==> src/rtl/csa_div_seq_pkg.sv <==
`default_nettype none
// ============================================================================
//  Module   : csa_div_pkg
//  Purpose  : Shared types and width helpers for the sequential CSA divider.
//  Revision : 1.0  initial release
// ============================================================================
package csa_div_pkg;

  localparam int DEFAULT_WIDTH = 16;
  localparam int CNT_W         = $clog2(DEFAULT_WIDTH + 1);
  localparam int SIGN_IDX      = DEFAULT_WIDTH;

  // Divider sequencing states, fixed 2-bit encoding
  typedef enum logic [1:0] {
    IDLE = 2'd0,
    CALC = 2'd1,
    FIX  = 2'd2,
    DONE = 2'd3
  } state_t;

  // Counter width able to hold the value w (iterations run 0..w-1, then wrap check)
  function automatic int cnt_width(input int w);
    return $clog2(w + 1);
  endfunction

endpackage
`default_nettype wire

==> src/rtl/csa_div_seq_row.sv <==
`default_nettype none
// ============================================================================
//  Module   : csa_row
//  Purpose  : One row of controlled subtract/add cells. ctrl=1 computes a-b,
//             ctrl=0 computes a+b, both modulo 2^N (b is XORed by ctrl and
//             ctrl is the carry-in of the ripple chain).
//  Revision : 1.0  initial release
// ============================================================================
module csa_row #(
  parameter int N = 17
) (
  input  logic [N-1:0] a,
  input  logic [N-1:0] b,
  input  logic         ctrl,
  output logic [N-1:0] o
);

  // carry[i] is the carry into cell i; carry out of the MSB cell is discarded
  logic [N-1:0] carry;
  logic [N-1:0] bx;

  assign carry[0] = ctrl;
  assign bx       = b ^ {N{ctrl}};

  for (genvar i = 0; i < N; i++) begin : g_cell
    assign o[i] = a[i] ^ bx[i] ^ carry[i];
    if (i < N - 1) begin : g_carry
      assign carry[i+1] = (a[i] & bx[i]) | (a[i] & carry[i]) | (bx[i] & carry[i]);
    end
  end

endmodule
`default_nettype wire

==> src/rtl/csa_div_seq.sv <==
`default_nettype none
// ============================================================================
//  Module   : csa_div_seq
//  Purpose  : Sequential unsigned non-restoring divider. One csa_row is reused
//             for WIDTH iterations, then once more for remainder correction.
//             Valid/ready request and response ports.
//  Revision : 1.0  initial release
// ============================================================================
module csa_div_seq
  import csa_div_pkg::*;
#(
  parameter int WIDTH = DEFAULT_WIDTH
) (
  input  logic             clk,
  input  logic             rst,
  input  logic             in_valid,
  output logic             in_ready,
  input  logic [WIDTH-1:0] dividend,
  input  logic [WIDTH-1:0] divisor,
  output logic             out_valid,
  input  logic             out_ready,
  output logic [WIDTH-1:0] quotient,
  output logic [WIDTH-1:0] remainder,
  output logic             div_by_zero,
  output logic             busy
);

  localparam int CNT_BITS = cnt_width(WIDTH);
  localparam int SGN      = WIDTH;

  state_t              state;
  logic [WIDTH:0]      p_reg;   // signed partial remainder
  logic [WIDTH-1:0]    a_reg;   // dividend shifting out, quotient shifting in
  logic [WIDTH-1:0]    b_reg;   // divisor
  logic [CNT_BITS-1:0] cnt;

  logic [WIDTH:0] p_shift;
  logic [WIDTH:0] row_a;
  logic [WIDTH:0] row_b;
  logic [WIDTH:0] row_o;
  logic           row_ctrl;

  // Iteration operand: {P,A} shifted left by one; add/sub chosen by pre-shift sign.
  // In FIX the row only ever adds B back to the unshifted P.
  assign p_shift  = {p_reg[WIDTH-1:0], a_reg[WIDTH-1]};
  assign row_ctrl = (state == CALC) ? ~p_reg[SGN] : 1'b0;
  assign row_a    = (state == CALC) ? p_shift : p_reg;
  assign row_b    = {1'b0, b_reg};

  csa_row #(.N(WIDTH + 1)) u_row (
    .a    (row_a),
    .b    (row_b),
    .ctrl (row_ctrl),
    .o    (row_o)
  );

  // FSM, datapath registers and registered handshake/result outputs
  always_ff @(posedge clk) begin
    if (rst) begin
      state       <= IDLE;
      in_ready    <= 1'b1;
      out_valid   <= 1'b0;
      busy        <= 1'b0;
      quotient    <= '0;
      remainder   <= '0;
      div_by_zero <= 1'b0;
      cnt         <= '0;
      p_reg       <= '0;
      a_reg       <= '0;
      b_reg       <= '0;
    end else begin
      case (state)
        IDLE: begin
          if (in_valid) begin
            in_ready <= 1'b0;
            if (divisor == '0) begin
              quotient    <= '1;
              remainder   <= dividend;
              div_by_zero <= 1'b1;
              out_valid   <= 1'b1;
              state       <= DONE;
            end else begin
              p_reg <= '0;
              a_reg <= dividend;
              b_reg <= divisor;
              cnt   <= '0;
              busy  <= 1'b1;
              state <= CALC;
            end
          end
        end
        CALC: begin
          p_reg <= row_o;
          a_reg <= {a_reg[WIDTH-2:0], ~row_o[SGN]};
          cnt   <= cnt + CNT_BITS'(1);
          if (cnt == CNT_BITS'(WIDTH - 1)) begin
            state <= FIX;
          end
        end
        FIX: begin
          // Negative partial remainder gets B added back once
          if (p_reg[SGN]) begin
            p_reg <= row_o;
          end
          quotient    <= a_reg;
          remainder   <= p_reg[SGN] ? row_o[WIDTH-1:0] : p_reg[WIDTH-1:0];
          div_by_zero <= 1'b0;
          busy        <= 1'b0;
          out_valid   <= 1'b1;
          state       <= DONE;
        end
        DONE: begin
          if (out_ready) begin
            out_valid <= 1'b0;
            in_ready  <= 1'b1;
            state     <= IDLE;
          end
        end
        default: state <= IDLE;
      endcase
    end
  end

endmodule
`default_nettype wire

==> config.mk <==
export PLATFORM = asap7
export DESIGN_NAME = csa_div_seq
export DESIGN_NICKNAME = d
export VERILOG_FILES = /design/src/rtl/csa_div_seq_pkg.sv /design/src/rtl/csa_div_seq_row.sv /design/src/rtl/csa_div_seq.sv
export SDC_FILE = /design/constraint.sdc
export NUM_CORES = 1
export LEC_CHECK = 0
export BUFFER_PORTS_ARGS = -buffer_cell BUFx2_ASAP7_75t_R
export CAP_MARGIN = 20
export CORE_ASPECT_RATIO = 2
export CORE_UTILIZATION = 59
export CORNER = WC
export CTS_CLUSTER_DIAMETER = 25
export DETAILED_ROUTE_END_ITERATION = 8
export GPL_ROUTABILITY_DRIVEN = 1
export GPL_TIMING_DRIVEN = 0
export PLACE_DENSITY = 0.89
export SYNTH_ARGS = -nofsm -noshare
export SYNTH_HDL_FRONTEND = slang
export SYNTH_HIERARCHICAL = 1
export SYNTH_MINIMUM_KEEP_SIZE = 0
export SYNTH_SLANG_ARGS = --single-unit
export TNS_END_PERCENT = 5
==> constraint.sdc <==
# times in ps, capacitances in fF
create_clock -name clk -period 2650 [get_ports clk]
set_input_delay 265 -clock clk [delete_from_list [all_inputs] [get_ports clk]]
set_output_delay 265 -clock clk [all_outputs]
set_load 0.5 [all_outputs]
# Yosys cells after proc, flatten, opt, wreduce, memory -nomap -nowiden
# Index checks and enable logic that the tools add are counted.
# word_totals
ff_bits	92
in_bits	36
output_inout_bits	36
word_cells	192
# classes
addsub	1
eq_ne	10
n_mux	35
n_bitwise	118
n_reduce_logical	16
# ops
op	count
$mux W16	7
$pmux W16 S2	3
$mux W17	4
$pmux W17 S3	1
$and A1 B1 Y1	48
$xor A1 B1 Y1	34
$or A1 B1 Y1	32
$reduce_and A3 Y1	7
$xor A16 B17 Y17	1
$logic_not A16 Y1	1
$mux W5	2
$ne A2 B2 Y1 const B	5
$pmux W5 S2	1
$mux W1	8
$mux W2	4
$pmux W2 S4	1
$reduce_and A4 Y1	2
$pmux W1 S2	3
$reduce_bool A2 Y1	3
$reduce_bool A3 Y1	2
$add A5 B1 Y5 const B	1
$eq A5 B4 Y1 const B	1
$eq A2 B2 Y1 const B	2
$not A1 Y1	3
4 further kinds	4

# Depth between registers and ports, before layout
# depth
ltp_word	54
depth_mapped	41
depth_no_buf	39

# By module
# Netlist, hierarchy kept.
# by_module_without_submodules
module	instances	cells_per_inst	area_each_um2	seq_area_each_um2
csa_div_seq	1	596	71.471	26.827
csa_row	1	67	8.252	0.000

# Least setup slack after synthesis
# OpenSTA, ideal clock, no wires.
# synth_path
kind	register to register
start	register state[0]
end	register remainder[15]
setup_time_ps	29.9
arrival_time_ps	1567.5
path_slack_ps	1052.6
stages_incl_launch_ff	41
period_less_slack_ps	1597.4
cell_sequence	DFFHQNx1 > BUFx2 > INVx1 > BUFx2 > BUFx2 > AND3x1 > BUFx12f > BUFx12f > AO21x2 > FAx1 > INVx1 > FAx1 > INVx1 > FAx1 > INVx1 > FAx1 > INVx1 > FAx1 > (+5 left out) > FAx1 > INVx1 > FAx1 > INVx1 > FAx1 > INVx1 > FAx1 > INVx1 > FAx1 > INVx1 > FAx1 > INVx1 > FAx1 > FAx1 > NAND2x1 > OA211x2 > OR3x1 > AOI21x1
# synth_via
elab_chain_len	51
word_cells_on_any_way	89
cone_classes	4 x eq/ne; 4 x mux; 78 x bitwise; 3 x reduce/logical
# synth_rtl
item	line	rtl
start: declaration	csa_div_seq.sv:31	state_t state;
start signal: assignment	csa_div_seq.sv:60	state <= IDLE;
start signal: assignment	csa_div_seq.sv:81	state <= DONE;
start signal: assignment	csa_div_seq.sv:88	state <= CALC;
$eq A2 B1 Y1 *	csa_div_seq.sv:46	assign row_ctrl = (state == CALC) ? ~p_reg[SGN] : 1'b0;
$mux W1 *	csa_div_seq.sv:46	
net row_ctrl	csa_div_seq.sv:41	logic row_ctrl;
$xor A16 B17 Y17	csa_div_seq_row.sv:23	assign bx = b ^ {N{ctrl}};
$and A1 B1 Y1	csa_div_seq_row.sv:28	assign carry[i+1] = (a[i] & bx[i]) | (a[i] & carry[i]) | (bx[i] & carry[i]);
$or A1 B1 Y1 (2 in a row)	csa_div_seq_row.sv:28	
$and A1 B1 Y1	csa_div_seq_row.sv:28	
$or A1 B1 Y1 (2 in a row)	csa_div_seq_row.sv:28	
(+33 left out)	n/a	
$and A1 B1 Y1	csa_div_seq_row.sv:28	
$or A1 B1 Y1 (2 in a row)	csa_div_seq_row.sv:28	
$and A1 B1 Y1	csa_div_seq_row.sv:28	
$or A1 B1 Y1 (2 in a row)	csa_div_seq_row.sv:28	
$xor A1 B1 Y1 *	csa_div_seq_row.sv:26	assign o[i] = a[i] ^ bx[i] ^ carry[i];
net row_o[15]	csa_div_seq.sv:40	logic [WIDTH:0] row_o;
$mux W16 *	csa_div_seq.sv:106	remainder <= p_reg[SGN] ? row_o[WIDTH-1:0] : p_reg[WIDTH-1:0];
$pmux W16 S2 *	csa_div_seq.sv:72	case (state)
end signal: assignment	csa_div_seq.sv:78	remainder <= dividend;
end signal: assignment	csa_div_seq.sv:106	
end: declaration	csa_div_seq.sv:23	output logic [WIDTH-1:0] remainder,
# Mark *: on every way through the listed nets, which the timed path passes. The rest lies on a longest branch.
# A chain may end at the register's enable or synchronous reset.

# Worst setup path in the final report
# layout_path
start	register state[0]
end	register remainder[15]
# layout_via
word_cells_on_any_way	89
cone_classes	4 x eq/ne; 4 x mux; 78 x bitwise; 3 x reduce/logical
# layout_lines
item	line	rtl
$eq A2 B1 Y1 *	csa_div_seq.sv:47	assign row_a = (state == CALC) ? p_shift : p_reg;
$mux W17 *	csa_div_seq.sv:47	
net row_a[0]	csa_div_seq.sv:38	logic [WIDTH:0] row_a;
$and A1 B1 Y1	csa_div_seq_row.sv:28	
$or A1 B1 Y1 * (2 in a row)	csa_div_seq_row.sv:28	
$and A1 B1 Y1	csa_div_seq_row.sv:28	
$or A1 B1 Y1	csa_div_seq_row.sv:28	
$or A1 B1 Y1 *	csa_div_seq_row.sv:28	
(+35 left out)	n/a	
$or A1 B1 Y1 *	csa_div_seq_row.sv:28	
$and A1 B1 Y1	csa_div_seq_row.sv:28	
$or A1 B1 Y1	csa_div_seq_row.sv:28	
$or A1 B1 Y1 *	csa_div_seq_row.sv:28	
$xor A1 B1 Y1 *	csa_div_seq_row.sv:26	
net row_o[15]	csa_div_seq.sv:40	
$mux W16 *	csa_div_seq.sv:106	
$pmux W16 S2 *	csa_div_seq.sv:72	
# Marks and branches as above.

==> impl_metrics.env <==
export IMPL_final_min_period_over_clock_period=0.6525
export IMPL_area_of_combinational_cells_with_multiple_inputs_um2=40.77
export IMPL_most_frequently_used_flop_master_after_synthesis="DFFHQNx1_ASAP7_75t_R"
export IMPL_drtPass1Iterations=4
export IMPL_max_cap_violations=0
export IMPL_post_route_cell_area_um2=91.02
export IMPL_time_the_final_worst_path_needs_with_i_o_delays_and_setup_ps=1729
export IMPL_p_total_uw=108.9
export IMPL_grt_start_max_net_pins=16
export IMPL_worstSetupEndpoint="remainder[15]"
export IMPL_number_of_global_route_vias_before_repair=5840
export IMPL_worstPathRequired_ps=2724
export IMPL_postSynthCellCount=663
export IMPL_slew_headroom=0.6530
export IMPL_starting_density_of_the_core=0.6035
export IMPL_antenna_cells_inserted=0
export IMPL_clock_path_buffers=2
export IMPL_run_status="finished clean"
export IMPL_timing_critical_path_from_type="register"
export IMPL_wl_m3_um=983
export IMPL_detail_route_wirelength_mm=1.742
export IMPL_synth_cell_types=30
export IMPL_antenna_violating_nets_post_route=0
export IMPL_cts_buffers=9
export IMPL_timing_worst_slew_pin_value_ps=111.0
export IMPL_gp_congestion=0.6186
export IMPL_critPathKind="reg -> reg"
export IMPL_postSynthAreaPerCell_um2=0.1202
export IMPL_critPathMaxStageDelay_ps=111
export IMPL_io_buffer_count=70
export IMPL_yosys_warnings=33
export IMPL_setup_repair_after_global_routing_missed_its_margin="no"
export IMPL_layout_commonest_cell="BUFx2_ASAP7_75t_R"
export IMPL_area_of_the_core_region_um2=132.1
export IMPL_cts_setup_buffers=0
export IMPL_die_width_um=10.22
export IMPL_cp_num_cells=40
export IMPL_max_vdd_ir_drop_mv=0.4337
export IMPL_intPower_uw=70.69
export IMPL_pwr_density_cell_nw_per_um2=1196
export IMPL_power_static_leakage_uw=1.105
export IMPL_track_usage=0.1156
export IMPL_number_of_buffers_added_to_fix_hold_violations_after_cts=0
export IMPL_crit_path_top_delay_cell="FAx1_ASAP7_75t_R"
export IMPL_nets=795
export IMPL_crit_reg_reg_startpoint="state[0]"
export IMPL_detail_route_wl_per_cell_um=2.007
export IMPL_area_growth_syn_to_layout_pct=14.17
export IMPL_m4RoutedLength_um=151
export IMPL_cts_tree="built"
export IMPL_power_net_switching_uw=37.11
export IMPL_dp_hpwl_mm=1.439
export IMPL_flops_latches_synth=92
export IMPL_clock_root_buffer="BUFx4_ASAP7_75t_R"
export IMPL_largest_driver_fanout_on_the_critical_path=10
export IMPL_io_pins=72
export IMPL_seq_power_share=0.375
export IMPL_drt_drc_violations_left=0
export IMPL_mostFrequentLayoutCells="BUFx2_ASAP7_75t_R (142), INVx1_ASAP7_75t_R (120), DFFHQNx1_ASAP7_75t_R (92), NAND2x1_ASAP7_75t_R (57), OA211x2_ASAP7_75t_R (51)"
export IMPL_vias_per_cell=6.839
export IMPL_num_fill_cells=678
export IMPL_critical_path_endpoint_type="register"
export IMPL_timing_final_max_slew_violations=0
export IMPL_final_seq_area_um2=26.83
export IMPL_ctsHtreeMaxLevel=3
export IMPL_sum_of_routed_wire_segments_on_m2_um=467
export IMPL_largest_register_ffs=17
export IMPL_clk_latency_ps=97
export IMPL_via_count=5936
export IMPL_timing_reg2reg_worst_path_depth=40
export IMPL_core_rowCount=60
export IMPL_grt_overflow=0
export IMPL_cts_reportedPaths_clkPinSlew_ps=43
export IMPL_setup_tns_final_ps=0
export IMPL_floorplan_die_area_um2=188.4
export IMPL_critical_path_top_delay_family="adder cells"
export IMPL_first_iter_violations=174
export IMPL_grt_pass1_wl_mm=2.737
export IMPL_share_of_flip_flops_with_an_asynchronous_set_or_reset=0
export IMPL_timing_critical_path_buf_inv=16
export IMPL_p_comb_frac=0.390
export IMPL_cp_data_arrival_time_ps=1803
export IMPL_regToRegEndpoint="remainder[15]"
export IMPL_min_delay_path_class="reg -> reg"
export IMPL_setup_violations_final=0
export IMPL_cts_num_sinks=92
export IMPL_die_height_um=18.44
export IMPL_critPathLaunch="state[0]"
export IMPL_post_cts_resized=0
export IMPL_path_common_cell="FAx1_ASAP7_75t_R"
export IMPL_drive_above_1_share=0.3342
export IMPL_synth_seq_area_share=0.3365
export IMPL_clock_power_share=0.236
export IMPL_sw_frac_of_total=0.3407
export IMPL_dpl_cell_area_um2=88.33
export IMPL_mappedNetlistNets=714
export IMPL_achievable_frequency_mhz=578.4
export IMPL_netlist_area_before_placement_um2=79.72
export IMPL_worst_clock_skew_ps=7.208
export IMPL_r2r_slack_ps=921
export IMPL_final_hold_violation_count=0
synth_stat cells, drive strengths merged (3+ instances only):
master	instances	area share
AND2	9	0.0099
AND3	35	0.038
AO21	39	0.043
AO221	31	0.057
AOI21	49	0.072
BUF	83	0.086
DFFHQN	92	0.34
FA	15	0.038
INV	120	0.066
NAND2	58	0.064
NOR2	21	0.023
OA21	7	0.0090
OA211	51	0.075
OAI21	5	0.0073
OR3	19	0.021
OR4	5	0.0064
XNOR2	3	0.0064
XOR2	17	0.036
metrics by stage:
step	utilization	hold WS (ps)	setup slack (ps)	instances
final	0.6891	96.06	920.9	868
after global routing	0.6891	99.66	858.3	868
after CTS	0.6891	96.74	922.6	868
after detailed placement	0.6687	101.0	927.2	853
after global placement	0.6687	98.65	947.4	853
after floorplan	-	96.28	1053	663
worst reg2reg max path, delay by kind of cell (launching register included):
| family | cells | stage delay, ps |
|---|---|---|
| adders and majority gates | 15 | 672 |
| buffers and inverters | 16 | 588 |
| and+or+nand+nor | 5 | 205 |
| AOI/OAI and AO/OA | 4 | 156 |
| DFF | 1 | 87 |
final cells by class:
cell class	instances	area share
inverter	120	0.05766
tie	1	0.0004805
sequential	92	0.2947
tap	120	0.03844
clock buffer	13	0.02531
timing repair buffer	70	0.05606
clock inverter	2	0.004325
buffer	83	0.07512
multi-input combinational	367	0.4479
how the worst min path moves through the flow:
stage | from | endpoint | slack, ps | cells after the start
2_1_floorplan | cnt[3] | cnt[3] | 96 | 2
3_3_place_gp | cnt[3] | cnt[3] | 99 | 2
3_5_place_dp | cnt[3] | cnt[3] | 101 | 2
4_1_cts | a_reg[2] | quotient[2] | 97 | 2
5_1_grt | a_reg[9] | quotient[9] | 100 | 2
6_report | a_reg[2] | quotient[2] | 96 | 2
per-layer routing:
metal	vias to the layer above	global-route usage	share of wire
M7	-	0	0
M6	0	0	0
M5	0	0.06297	0.080
M4	88	0.02623	0.087
M3	417	0.2729	0.56
M2	3162	0.1927	0.27
M1	2269	-	-
power by group through the flow:
stage	registers [uW]	clock network (uW)	logic, uW
final	40.8	25.6	42.4
after global placement	42.1	0	41.4
after CTS	40.8	25.6	42.3
after detailed placement	42.2	0	42.1
after global routing	41.0	26.5	44.2
after floorplan	41.7	0	36.4
cell families after synthesis:
family | Yosys count | synth area share
AO/OA/AOI/OAI | 184 | 0.2666
XOR/XNOR | 20 | 0.04225
adder cells (fa/ha/maj) | 15 | 0.03841
buffers and inverters | 203 | 0.1516
flip-flops | 92 | 0.3365
other | 1 | 0.0005486
AND/OR/NAND/NOR | 148 | 0.1640
Note: power is estimated with default switching activity, not from simulation.
